`src/rtl/mips_pkg.sv`:
```
// Shared definitions for the multi-cycle MIPS datapath blocks: fetch FSM
// encoding and architectural constants.
package mips_pkg;

    localparam int INST_W = 32;
    localparam logic [31:0] RESET_PC_DEFAULT = 32'h0000_3000;

    typedef enum logic [1:0] {
        FETCH = 2'd0,
        WAIT  = 2'd1,
        HOLD  = 2'd2,
        HALT  = 2'd3
    } fetch_state_e;

endpackage

```
`src/rtl/pc_fetch_unit.sv`:
```
// PC register plus the instruction-fetch handshake: request, wait for data,
// then hold the instruction for decode until accepted.
module pc_fetch_unit
    import mips_pkg::*;
#(
    parameter logic [31:0] RESET_PC = RESET_PC_DEFAULT,
    parameter int          CNT_W    = 32
) (
    input  logic              clk,
    input  logic              rst,
    input  logic [31:0]       npc,
    output logic [31:0]       pc,
    output logic              imem_req,
    output logic [31:0]       imem_addr,
    input  logic              imem_gnt,
    input  logic              imem_rvalid,
    input  logic [INST_W-1:0] imem_rdata,
    output logic              inst_valid,
    input  logic              inst_ready,
    output logic [INST_W-1:0] inst,
    output logic [31:0]       inst_pc,
    output logic              misalign,
    output logic [CNT_W-1:0]  fetch_cnt
);

    fetch_state_e state_q, state_d;
    logic         req_q;
    logic         fire;

    // The request is a flop rather than a decode of FETCH so it is low in the
    // first cycle out of reset without any path from rst to the output.
    assign imem_req   = req_q;
    assign imem_addr  = pc;
    assign inst_valid = (state_q == HOLD);
    assign fire       = (state_q == HOLD) && inst_ready;

    // NOTE: every output of this block is assigned a default first so the
    // case statement cannot leave a path that infers a latch.
    always_comb begin
        state_d = state_q;
        case (state_q)
            FETCH: if (req_q && imem_gnt) state_d = WAIT;
            WAIT:  if (imem_rvalid)       state_d = HOLD;
            HOLD:  if (inst_ready)        state_d = (npc[1:0] == 2'b00) ? FETCH : HALT;
            HALT:                         state_d = HALT;
            default:                      state_d = FETCH;
        endcase
    end

    // NOTE: state registers use non-blocking assignments so every flop
    // samples the pre-edge values, independent of statement order.
    always_ff @(posedge clk) begin
        if (rst) begin
            state_q   <= FETCH;
            req_q     <= 1'b0;
            pc        <= RESET_PC;
            inst      <= '0;
            inst_pc   <= '0;
            misalign  <= 1'b0;
            fetch_cnt <= '0;
        end else begin
            state_q <= state_d;
            req_q   <= (state_d == FETCH);

            if (state_q == WAIT && imem_rvalid) begin
                inst    <= imem_rdata;
                inst_pc <= pc;
            end

            // npc only matters in the fire cycle; a misaligned target freezes pc.
            if (fire) begin
                fetch_cnt <= fetch_cnt + 1'b1;
                if (npc[1:0] == 2'b00) begin
                    pc <= npc;
                end else begin
                    misalign <= 1'b1;
                end
            end
        end
    end

endmodule

```
`config.mk`:
```
export PLATFORM = asap7
export DESIGN_NAME = pc_fetch_unit
export DESIGN_NICKNAME = d
export VERILOG_FILES = /design/src/rtl/mips_pkg.sv /design/src/rtl/pc_fetch_unit.sv
export SDC_FILE = /design/constraint.sdc
export NUM_CORES = 1
export LEC_CHECK = 0
export BUFFER_PORTS_ARGS = -buffer_cell BUFx2_ASAP7_75t_R
export CORE_MARGIN = 1
export CORE_UTILIZATION = 35
export CORNER = TC
export CTS_BUF_LIST = BUFx16f_ASAP7_75t_R
export CTS_CLUSTER_SIZE = 28
export DETAILED_ROUTE_END_ITERATION = 10
export PLACE_DENSITY = 0.58
export SLEW_MARGIN = 5
export SYNTH_ARGS = -nofsm -noshare
export SYNTH_HDL_FRONTEND = slang
export SYNTH_SLANG_ARGS = --single-unit
```
`constraint.sdc`:
```
# times in ps, capacitances in fF
create_clock -name clk -period 410 [get_ports clk]
set_input_delay 0 -clock clk [delete_from_list [all_inputs] [get_ports clk]]
set_output_delay 0 -clock clk [all_outputs]
set_load 3 [all_outputs]
```
After elaboration in Yosys (flattened, before gate mapping)
Cells that the tools add are included.
{"block": "word_totals", "elab_cells": 25, "in_bits": 69, "regBits": 132, "out_inout_bits": 163}
{"block": "op_classes", "bitwise": 1, "n_eq_ne": 3, "n_addsub": 1, "n_mux": 5, "reduce_logical": 8}
{"operator": "32-bit by 1-bit adder with 32-bit output, second input constant", "count": 1}
{"operator": "2-bit two-way mux", "count": 4}
{"operator": "2-bit one-hot mux with 4 select lines", "count": 1}
{"operator": "2-bit logical NOT", "count": 3}
{"operator": "2-bit == test, second input constant", "count": 2}
{"operator": "2-bit AND reduction", "count": 2}
{"operator": "1-bit logical AND", "count": 3}
{"operator": "2-bit by 1-bit == test with 1-bit output, second input constant", "count": 1}
{"operator": "1-bit NOT", "count": 1}

Depth between registers and ports, before layout
Gate-level depths: netlist of run 1.
{"block": "logic_depth", "depth_word": 5, "ltp_mapped": 6, "ltp_nobuf": 5}

Worst setup path after synthesis of run 1
OpenSTA, ideal clock, no wires.
{"block": "synth_timing", "kind": "register -> register", "from": "reg fetch_cnt[2]", "to": "reg fetch_cnt[27]", "setup_slack_ps": 110.9, "stages_incl_launch_ff": 7, "period_less_slack_ps": 299.1, "required_time_ps": 388.5, "n_path_buf": 1, "setup_ps": 21.5, "arrival_ps": 277.6, "path_cell_list": "DFFHQNx1 -> OR2x2 -> OR5x1 -> BUFx6f -> OR4x2 -> OR3x1 -> AOI21x1"}
{"block": "synth_between", "elab_chain_cells": 1}
{"item": "start: declaration", "line_no": "pc_fetch_unit.sv:23", "text": "output logic [CNT_W-1:0] fetch_cnt"}
{"item": "start signal: assignment", "line_no": "pc_fetch_unit.sv:72", "text": "fetch_cnt <= fetch_cnt + 1'b1;"}
{"item": "32-bit by 1-bit adder with 32-bit output", "line_no": "pc_fetch_unit.sv:72"}
No other way between the ends.
A chain may end at the register's enable or synchronous reset.

Final worst setup path of run 1
{"block": "layout_timing", "from": "reg fetch_cnt[2]", "to": "reg fetch_cnt[29]"}
Same word-level chain as after synthesis.

==> results.py, run 1 <==
metrics = {
    "run_status": {
        "status": "finished clean",
    },
    "route": {
        "firstDrtPassIters": 4,
        "vias": 6864,
        "final_antenna_net_count": 0,
        "drtIter0Drc": 161,
        "drt-wirelength-per-cell_um": 1.93,
        "finalWirelength_mm": 2.11,
        "drc": 0,
        "routed_via_density": 6.29,
    },
    "global_routing": {
        "grtUsageTotal_pct": 8.24,
        "grt_use_m2_pct": 19.3,
        "busiest_layer": "M2",
        "grt_pass1_wl_mm": 3.28,
        "grt_pass1_vias": 6553,
        "grt_max_degree": 124,
        "use_m3_pct": 15.3,
        "use_m4_pct": 3.30,
        "grt-ovfl-total": 0,
    },
    "synth": {
        "synthAdderAreaFrac_pct": 0,
        "synthesis.nets": 754,
        "synth.area.top_cells": "DFFHQNx1, OA211x2, INVx1",
        "ys_seq_elements": 132,
        "syn_inst": 685,
        "synth_top_cell_by_area": "DFFHQNx1",
        "yosysSeqAreaShare_pct": 45.0,
        "ys_warn_count": 1,
        "synth_comb_area_leader": "compound AO/OA/AOI/OAI gates",
        "synthXorXnorAreaFrac_pct": 2.66,
        "synth_compound_area_share_pct": 20.1,
        "ys_types": 27,
        "yosys.area_share.simple_pct": 19.0,
        "yosysTopAreaCellShare_pct": 45.0,
        "synth_area_per_cell_um2": 0.125,
        "syn_area_um2": 85.6,
    },
    "clocking": {
        "path_clk_slew_ps": 12,
        "htree_num_levels": 4,
        "clockBufferDepth": 2,
        "post-cts-setup-buffers": 0,
        "root_buffer": "BUFx16f",
        "worstSkewPairLatency_ps": 60,
        "cts_num_sinks": 132,
        "cts-resized-gates": 0,
        "cts_made_buffers": 17,
        "cts_tree": "built",
    },
    "timing": {
        "hold_violations": 0,
        "finalSetupViolCount": 0,
        "maxSlewHeadroom_pct": 23.0,
        "min_period_ps": 333,
        "fin_crit_sh_pct": 81.2,
        "skew_ps": 6.20,
        "worstMarginPinSlew_ps": 246,
        "grt_setup_unrepaired": "no",
        "max_clock_freq_mhz": 3000,
        "fin_worst_hold_slack_ps": 5.15,
        "slew_viol_final": 0,
        "finalSetupTns_ps": 0,
    },
    "pwr": {
        "p_clk_share_pct": 49.3,
        "p_leak_nw": 122,
        "swShare_pct": 24.6,
        "seq_power_share_pct": 39.3,
        "intPower_mw": 0.804,
        "netSwitchingPower_mw": 0.262,
        "p_comb_share_pct": 11.4,
        "power-per-cell-area_nw_per_um2": 9210,
        "irDropWorstVdd_mv": 4.30,
    },
    "layout": {
        "syn_to_final_growth_pct": 35.3,
        "drive_gt1_share_pct": 55.9,
        "antenna_cells": 0,
        "fin_cells": 1091,
        "nets": 1034,
    },
    "worst_setup_path": {
        "max_stage_delay_ps": 87,
        "cpMostUsedCell": "OR5x1",
        "arrival_ps": 384,
        "crit_fanout": 14,
        "worst_setup_path_start_kind": "flop",
        "end_kind": "flop",
        "cp_slowest_cell": "OR5x1",
        "worstPathRequired_ps": 461,
        "critical_path_class": "flop to flop",
        "path_cells": "OR2x2 > OR5x1 > OR4x1 > OR5x1 > AND3x1",
    },
    "run": {
        "maxCapViolations": 0,
    },
    "min_path": {
        "min_path_type": "input port to flop",
    },
    "floorplanning": {
        "placementRows": 57,
        "pin_count": 232,
        "coreArea_um2": 240,
        "die_w_um": 17.6,
        "dieArea_um2": 311,
        "die_h_um": 17.6,
        "start_util_pct": 35.6,
    },
    "place": {
        "placedCellCount": 963,
        "place_congestion": 0.536,
        "io_buffer_count": 231,
        "dp_hpwl_mm": 1.45,
    },
}
-- cells in the mapped netlist, drive strengths merged --
master and count:
INV 136, DFFHQN 132, OA211 92, BUF 73
OR2 45, NAND2 35, AO21 34, OR3 21
AND3 18, OR4 18, AND2 15, XNOR2 14
NOR2 10, OAI21 9, OA21 8, OR5 7
AOI21 5, AND4 3, AND5 3, OA31 3
NOR3 2, AO31 1, OA22 1
-- metrics by stage --
step	cell area, um2	setup WS [ps]	power (mW)	utilization [%]
global placement	101	85.9	0.535	42.1
finish	116	77.0	1.07	48.2
CTS	116	78.5	1.07	48.2
global route	116	67.2	1.09	48.2
floorplan	85.6	111	0.501	-
detailed placement	101	86.5	0.535	42.1
-- what timing repair did --
action / 4_1_cts / 5_1_grt
endpoints found under the hold margin: 70 / 0
hold buffers: 97 / 0
setup endpoints to repair: 0 / 0
-- layout by cell type (no fill, tap or decap), types with 5 or more instances in the layout --
cell type | Yosys | routed
BUFx2 | 72 | 328
INVx1 | 136 | 135
DFFHQNx1 | 132 | 132
OA211x2 | 92 | 92
OR2x2 | 45 | 45
NAND2x1 | 35 | 35
AO21x1 | 34 | 34
OR3x1 | 21 | 21
BUFx16f | 0 | 19
AND3x1 | 17 | 17
OR4x1 | 16 | 16
AND2x2 | 15 | 15
XNOR2x2 | 12 | 12
NOR2x1 | 10 | 10
OAI21x1 | 9 | 9
OA21x2 | 8 | 8
OR5x1 | 7 | 7
AOI21x1 | 5 | 5
-- routing by layer --
metal  vias up  share of wire, %  wire length, um
M7           -                 0                0
M6           0                 0                0
M5           0               5.1              108
M4         132               9.5              200
M3         395                44              929
M2        3562                41              869
M1        2775                 -                -
-- worst paths after layout --
kind                              startpoint             to  slack [ps]  cells after the start
worst max-delay path            fetch_cnt[2]  fetch_cnt[29]          77                      5
worst min-delay path                 npc[13]  imem_addr[13]           5                      4
worst max register to register  fetch_cnt[2]  fetch_cnt[29]          77                      5
worst min register to register      misalign       misalign          55                      1
-- cells by family after synthesis --
kind of cell              after synthesis
AOI/OAI and AO/OA                     153
xor gates and xnor gates               14
buffers and inverters                 209
DFF                                   132
and+or+nand+nor                       177
-- sequential cells by signal, indices dropped and copies added, names as in the netlist --
register / cells
inst_pc: 32
imem_req: 1
inst: 32
state_q: 2
fetch_cnt: 32
misalign: 1
imem_addr: 32
-- power groups by stage --
stage	Clock, mW	Sequential (mW)	Combinational [mW]
after detailed placement	0	0.429	0.106
final	0.525	0.419	0.122
after global placement	0	0.429	0.106
after CTS	0.533	0.419	0.122
after floorplan	0	0.428	0.0725
after global routing	0.545	0.419	0.128
-- final cells by class --
type	count	area, um2
multi-input combinational	344	35.7
tap	114	3.32
inverter	136	5.96
sequential	132	38.5
clock buffer	19	6.09
timing repair buffer	334	24.6
clock inverter	12	1.55
fill	1287	124
-- worst max-delay path: cells and delay by family (launching register included) --
kind             cells  cell delay (ps)
flip-flops           1               64
AND/OR/NAND/NOR      5              257
(Power assumes the default switching activity.)
==> inputs of run 2 (changes only) <==
--- a/config.mk
+++ b/config.mk
@@ -12,7 +12,7 @@
 export CTS_BUF_LIST = BUFx16f_ASAP7_75t_R
 export CTS_CLUSTER_SIZE = 28
 export DETAILED_ROUTE_END_ITERATION = 10
-export PLACE_DENSITY = 0.58
+export PLACE_DENSITY = 0.6
 export SLEW_MARGIN = 5
 export SYNTH_ARGS = -nofsm -noshare
 export SYNTH_HDL_FRONTEND = slang
==> constraint.sdc (replaced) <==
# times in ps, capacitances in fF
create_clock -name clk -period 290 [get_ports clk]
set_input_delay 0 -clock clk [delete_from_list [all_inputs] [get_ports clk]]
set_output_delay 0 -clock clk [all_outputs]
set_load 3 [all_outputs]
==> run 2 against run 1 <==
Clock power increased by 42%; utilization increased by 1.3 points; final cell count increased by 3.4%; die area unchanged; via count increased by 2.9%; combinational power increased by 43%; hold slack got worse by 2.3 ps; setup slack got worse by 68 ps; sequential share of layout area decreased by 0.90 points; sequential cell count unchanged; critical path depth increased by 1; design area increased by 2.8%; largest cell class unchanged; largest power group unchanged.
==> results.py, run 2 (synthesis results as in run 1) <==
metrics = {
    "timing": {
        "max_clock_freq_mhz": 3560,
        "hold_violations": 0,
        "finalSetupViolCount": 0,
        "grt_setup_unrepaired": "yes",
        "slew_viol_final": 0,
        "skew_ps": 6.03,
        "min_period_ps": 281,
        "worstMarginPinSlew_ps": 151,
        "fin_worst_hold_slack_ps": 2.85,
        "fin_crit_sh_pct": 97.0,
        "maxSlewHeadroom_pct": 52.7,
    },
    "worst_setup_path": {
        "cpMostUsedCell": "OR5x1",
        "end_kind": "flop",
        "critPathTopFamily": "simple AND/OR/NAND/NOR gates",
        "max_stage_delay_ps": 57,
        "crit_fanout": 7,
        "ff2ff_setup_slack_ps": 9,
        "critical_path_class": "flop to flop",
        "cp_num_buf_inv": 1,
        "worstPathRequired_ps": 342,
        "worst_setup_path_start_kind": "flop",
        "cp_slowest_cell": "OR4x2",
        "path_cells": "OR2x2 > OR5x1 > BUFx6f > OR4x2 > OR5x1 > AND3x1",
        "arrival_ps": 333,
    },
    "place": {
        "place_congestion": 0.531,
        "io_buffer_count": 231,
        "placedCellCount": 993,
        "post_dp_cell_area_um2": 104,
        "dp_hpwl_mm": 1.52,
    },
    "route": {
        "drtIter0Drc": 138,
        "vias": 7062,
        "firstDrtPassIters": 4,
        "routed_via_density": 6.26,
        "drc": 0,
        "final_antenna_net_count": 0,
        "finalWirelength_mm": 2.13,
        "drt-wirelength-per-cell_um": 1.89,
    },
    "floorplanning": {
        "coreArea_um2": 240,
        "dieArea_um2": 311,
        "pin_count": 232,
        "die_w_um": 17.6,
        "placementRows": 57,
        "die_h_um": 17.6,
        "start_util_pct": 35.6,
    },
    "run": {
        "maxCapViolations": 0,
    },
    "layout": {
        "final_common_cell": "BUFx2",
        "antenna_cells": 0,
        "drive_gt1_share_pct": 57.5,
        "fin_cells": 1128,
        "fin_area_um2": 119,
        "layout_common_cells": "BUFx2, INVx1, DFFHQNx1",
        "nets": 1070,
        "syn_to_final_growth_pct": 39.1,
    },
    "run_status": {
        "status": "finished clean",
    },
    "clocking": {
        "root_buffer": "BUFx16f",
        "path_clk_slew_ps": 12,
        "cts_num_sinks": 132,
        "cts_made_buffers": 17,
        "cts_tree": "built",
        "htree_num_levels": 4,
        "clockBufferDepth": 2,
        "worstSkewPairLatency_ps": 60,
    },
    "pwr": {
        "p_leak_nw": 129,
        "irDropWorstVdd_mv": 6.42,
        "power-per-cell-area_nw_per_um2": 12700,
    },
    "global_routing": {
        "grt-ovfl-total": 0,
        "grt_pass1_wl_mm": 3.27,
        "grtUsageTotal_pct": 8.21,
        "grt_max_degree": 81,
        "grt_pass1_vias": 6580,
    },
    "min_path": {
        "min_path_type": "input port to flop",
    },
}
## run 2: cell types whose count changed in the layout (fill, tap and decap cells not counted)
cell | before | now
OR4x1 | 16 | 15
OR4x2 | 2 | 3
BUFx3 | 3 | 37
BUFx6f | 3 | 4
INVx6 | 2 | 0
INVx5 | 3 | 5
BUFx2 | 328 | 329
INVx1 | 135 | 136
## run 2: report_power, final
part           internal (mW)  switching [mW]
Clock                  0.468           0.275
Combinational         0.0867          0.0884
Sequential             0.583         0.00811
## run 2: worst min-delay path, stage by stage
cell and delay (ps):
BUFx2 15, BUFx2 18, OR2x2 22, AO21x1 20
## run 2: layer usage
metal / global-route usage, % / up-vias / routed length [um]
M1: - / 2849 / -
M2: 20.0 / 3635 / 885
M3: 14.7 / 456 / 933
M4: 2.89 / 122 / 210
M5: 2.82 / 0 / 104
M6: 0 / 0 / 0
M7: 0 / - / 0
## run 2: cell type report
cell class              instances  area (um2)
clock inverters                13        1.56
flip-flops and latches        132        38.5
fillers                      1234         121
inverters                     136        5.96
repair buffers                370        27.8
well taps                     114        3.32
multi-input cells             344        35.8
clock buffers                  19        6.09
## run 2: timing repair
action | CTS | global route
resized for setup | 0 | 1
hold buffers | 97 | 0
setup buffers | 0 | 5
endpoints found under the setup margin | 0 | 5
hold endpoints to repair | 70 | 0
## run 2: final timing paths
kind	cells after the start	end	startpoint
max reg2reg	6	fetch_cnt[29]	fetch_cnt[1]
min reg2reg	1	misalign	misalign
min	4	imem_addr[13]	npc[13]
max	6	fetch_cnt[29]	fetch_cnt[1]
## run 2: metrics by stage
stage               setup TNS [ps]  total power [mW]  worst slack, ps  utilization, %
finish                           0              1.51             8.71            49.5
global route                -0.575              1.55           -0.335            49.5
CTS                              0              1.52             1.04            49.3
detailed placement               0             0.759             3.50            43.2
global placement                 0             0.759             5.93            43.2
floorplan                    -35.9             0.708            -8.31               -
==> inputs of run 3 (changes only) <==
--- a/config.mk
+++ b/config.mk
@@ -5,14 +5,14 @@
 export SDC_FILE = /design/constraint.sdc
 export NUM_CORES = 1
 export LEC_CHECK = 0
-export BUFFER_PORTS_ARGS = -buffer_cell BUFx2_ASAP7_75t_R
 export CORE_MARGIN = 1
 export CORE_UTILIZATION = 35
 export CORNER = TC
 export CTS_BUF_LIST = BUFx16f_ASAP7_75t_R
 export CTS_CLUSTER_SIZE = 28
 export DETAILED_ROUTE_END_ITERATION = 10
-export PLACE_DENSITY = 0.6
+export DONT_BUFFER_PORTS = 1
+export PLACE_DENSITY = 0.51
 export SLEW_MARGIN = 5
 export SYNTH_ARGS = -nofsm -noshare
 export SYNTH_HDL_FRONTEND = slang
==> run 3 against run 2 <==
Global-route usage fell by 0.27 points; routed wire length fell by 2.7%; critical path type unchanged; first-iteration DRC count rose by 16%; sequential share of layout area rose by 3.8 points; utilization fell by 5.2 points; largest power group unchanged; count of clock-buffer cells in the layout rose by 1; critical endpoint unchanged; clock power rose by 0.7%.
==> results.py, run 3 (synthesis results as in run 1) <==
metrics = {
    "layout": {
        "final_common_cell": "BUFx2",
        "final-seq-area_um2": 38.5,
        "drive_gt1_share_pct": 49.2,
        "antenna_cells": 0,
        "fin_area_um2": 107,
        "layout_common_cells": "BUFx2, INVx1, DFFHQNx1",
        "post-route-util_pct": 44.3,
        "fin_cells": 961,
        "multi_input_area_um2": 35.8,
        "syn_to_final_growth_pct": 24.5,
        "n_fill_cell": 1174,
        "nets": 904,
    },
    "timing": {
        "finalSetupTns_ps": 0,
        "max_clock_freq_mhz": 3520,
        "hold_violations": 0,
        "maxSlewHeadroom_pct": 46.4,
        "worstMarginPinSlew_ps": 172,
        "min_period_ps": 284,
        "fin_crit_sh_pct": 98.0,
        "slew_viol_final": 0,
        "skew_ps": 5.72,
        "finalSetupViolCount": 0,
    },
    "global_routing": {
        "grt-ovfl-total": 0,
        "grtUsageTotal_pct": 7.94,
        "grt_pass1_wl_mm": 3.14,
        "grt_pass1_vias": 6223,
        "grt_max_degree": 85,
    },
    "pwr": {
        "p_leak_nw": 112,
        "power-per-cell-area_nw_per_um2": 13900,
        "irDropWorstVdd_mv": 6.14,
    },
    "floorplanning": {
        "pin_count": 232,
        "die_w_um": 17.6,
        "die_h_um": 17.6,
        "dieArea_um2": 311,
        "start_util_pct": 35.6,
        "placementRows": 57,
        "coreArea_um2": 240,
    },
    "route": {
        "vias": 6469,
        "wl_m2_um": 750,
        "drtIter0Drc": 160,
        "top_layer": "M5",
        "firstDrtPassIters": 3,
        "drt-wirelength-per-cell_um": 2.16,
        "finalWirelength_mm": 2.08,
        "drc": 0,
        "routed_via_density": 6.73,
        "wl_m3_um": 938,
        "wl_m4_um": 264,
        "final_antenna_net_count": 0,
    },
    "place": {
        "io_buffer_count": 0,
        "place_congestion": 0.541,
        "post_dp_cell_area_um2": 87.0,
        "dp_hpwl_mm": 1.40,
        "placedCellCount": 762,
    },
    "clocking": {
        "worstSkewPairLatency_ps": 60,
        "cts_tree": "built",
        "cts_num_sinks": 132,
        "clockBufferDepth": 2,
        "path_clk_slew_ps": 12,
        "cts_made_buffers": 17,
        "htree_num_levels": 4,
        "root_buffer": "BUFx16f",
    },
    "min_path": {
        "min_path_type": "input port to flop",
        "holdPathStages": 4,
    },
    "worst_setup_path": {
        "worstPathRequired_ps": 341,
        "arrival_ps": 335,
        "worst_setup_path_start_kind": "flop",
        "ff2ff_path_depth": 6,
        "end_kind": "flop",
        "critical_path_class": "flop to flop",
        "crit_fanout": 6,
    },
    "run": {
        "maxCapViolations": 0,
    },
    "run_status": {
        "status": "finished clean",
    },
}
-- run 3: power by group --
part           switching, mW  total, mW  internal (mW)
registers            0.00826      0.592          0.584
clock network          0.264      0.748          0.484
logic                 0.0813      0.145         0.0635
-- run 3: area by class of cell --
cell class                 instances  share of cell area, %
multi-input combinational        344                   33.6
timing repair buffer             204                   14.8
clock buffer                      20                   6.02
sequential                       132                   36.1
inverter                         136                   5.60
clock inverter                    11                  0.794
tap                              114                   3.12
-- run 3: path summary, 6_finish.rpt --
| path | from | end | slack (ps) |
|---|---|---|---|
| max | fetch_cnt[2] | fetch_cnt[29] | 6 |
| min | npc[13] | imem_addr[13] | 4 |
| min reg2reg | misalign | misalign | 54 |
| max reg2reg | fetch_cnt[2] | fetch_cnt[29] | 6 |
-- run 3: stage by stage --
step	setup WS, ps	hold slack, ps	power [mW]
6_report	5.88	4.45	1.48
5_1_grt	-0.231	3.40	1.52
4_1_cts	1.06	-9.65	1.49
3_5_place_dp	5.84	-3.97	0.718
3_3_place_gp	9.13	-4.11	0.717
2_1_floorplan	-8.31	19.4	0.708
-- run 3: worst max-delay path, cell delays in order (launching register included) --
cell,delay (ps)
DFFHQNx1,52
OR2x2,26
OR5x1,50
BUFx6f,25
OR4x2,57
OR5x1,46
AND3x1,18
-- run 3: repair_timing --
action                                  in CTS  in global routing
hold buffers                               159                  6
resized for setup                            0                  1
setup buffers                                0                  2
endpoints found under the hold margin       73                  6
endpoints found under the setup margin       0                  5
-- run 3: per-layer routing --
layer  track usage (%)  vias up
M7                   0        -
M1                   -     2515
M5                2.76        0
M3                15.5      466
M4                4.23      160
M2                16.5     3328
M6                   0        0
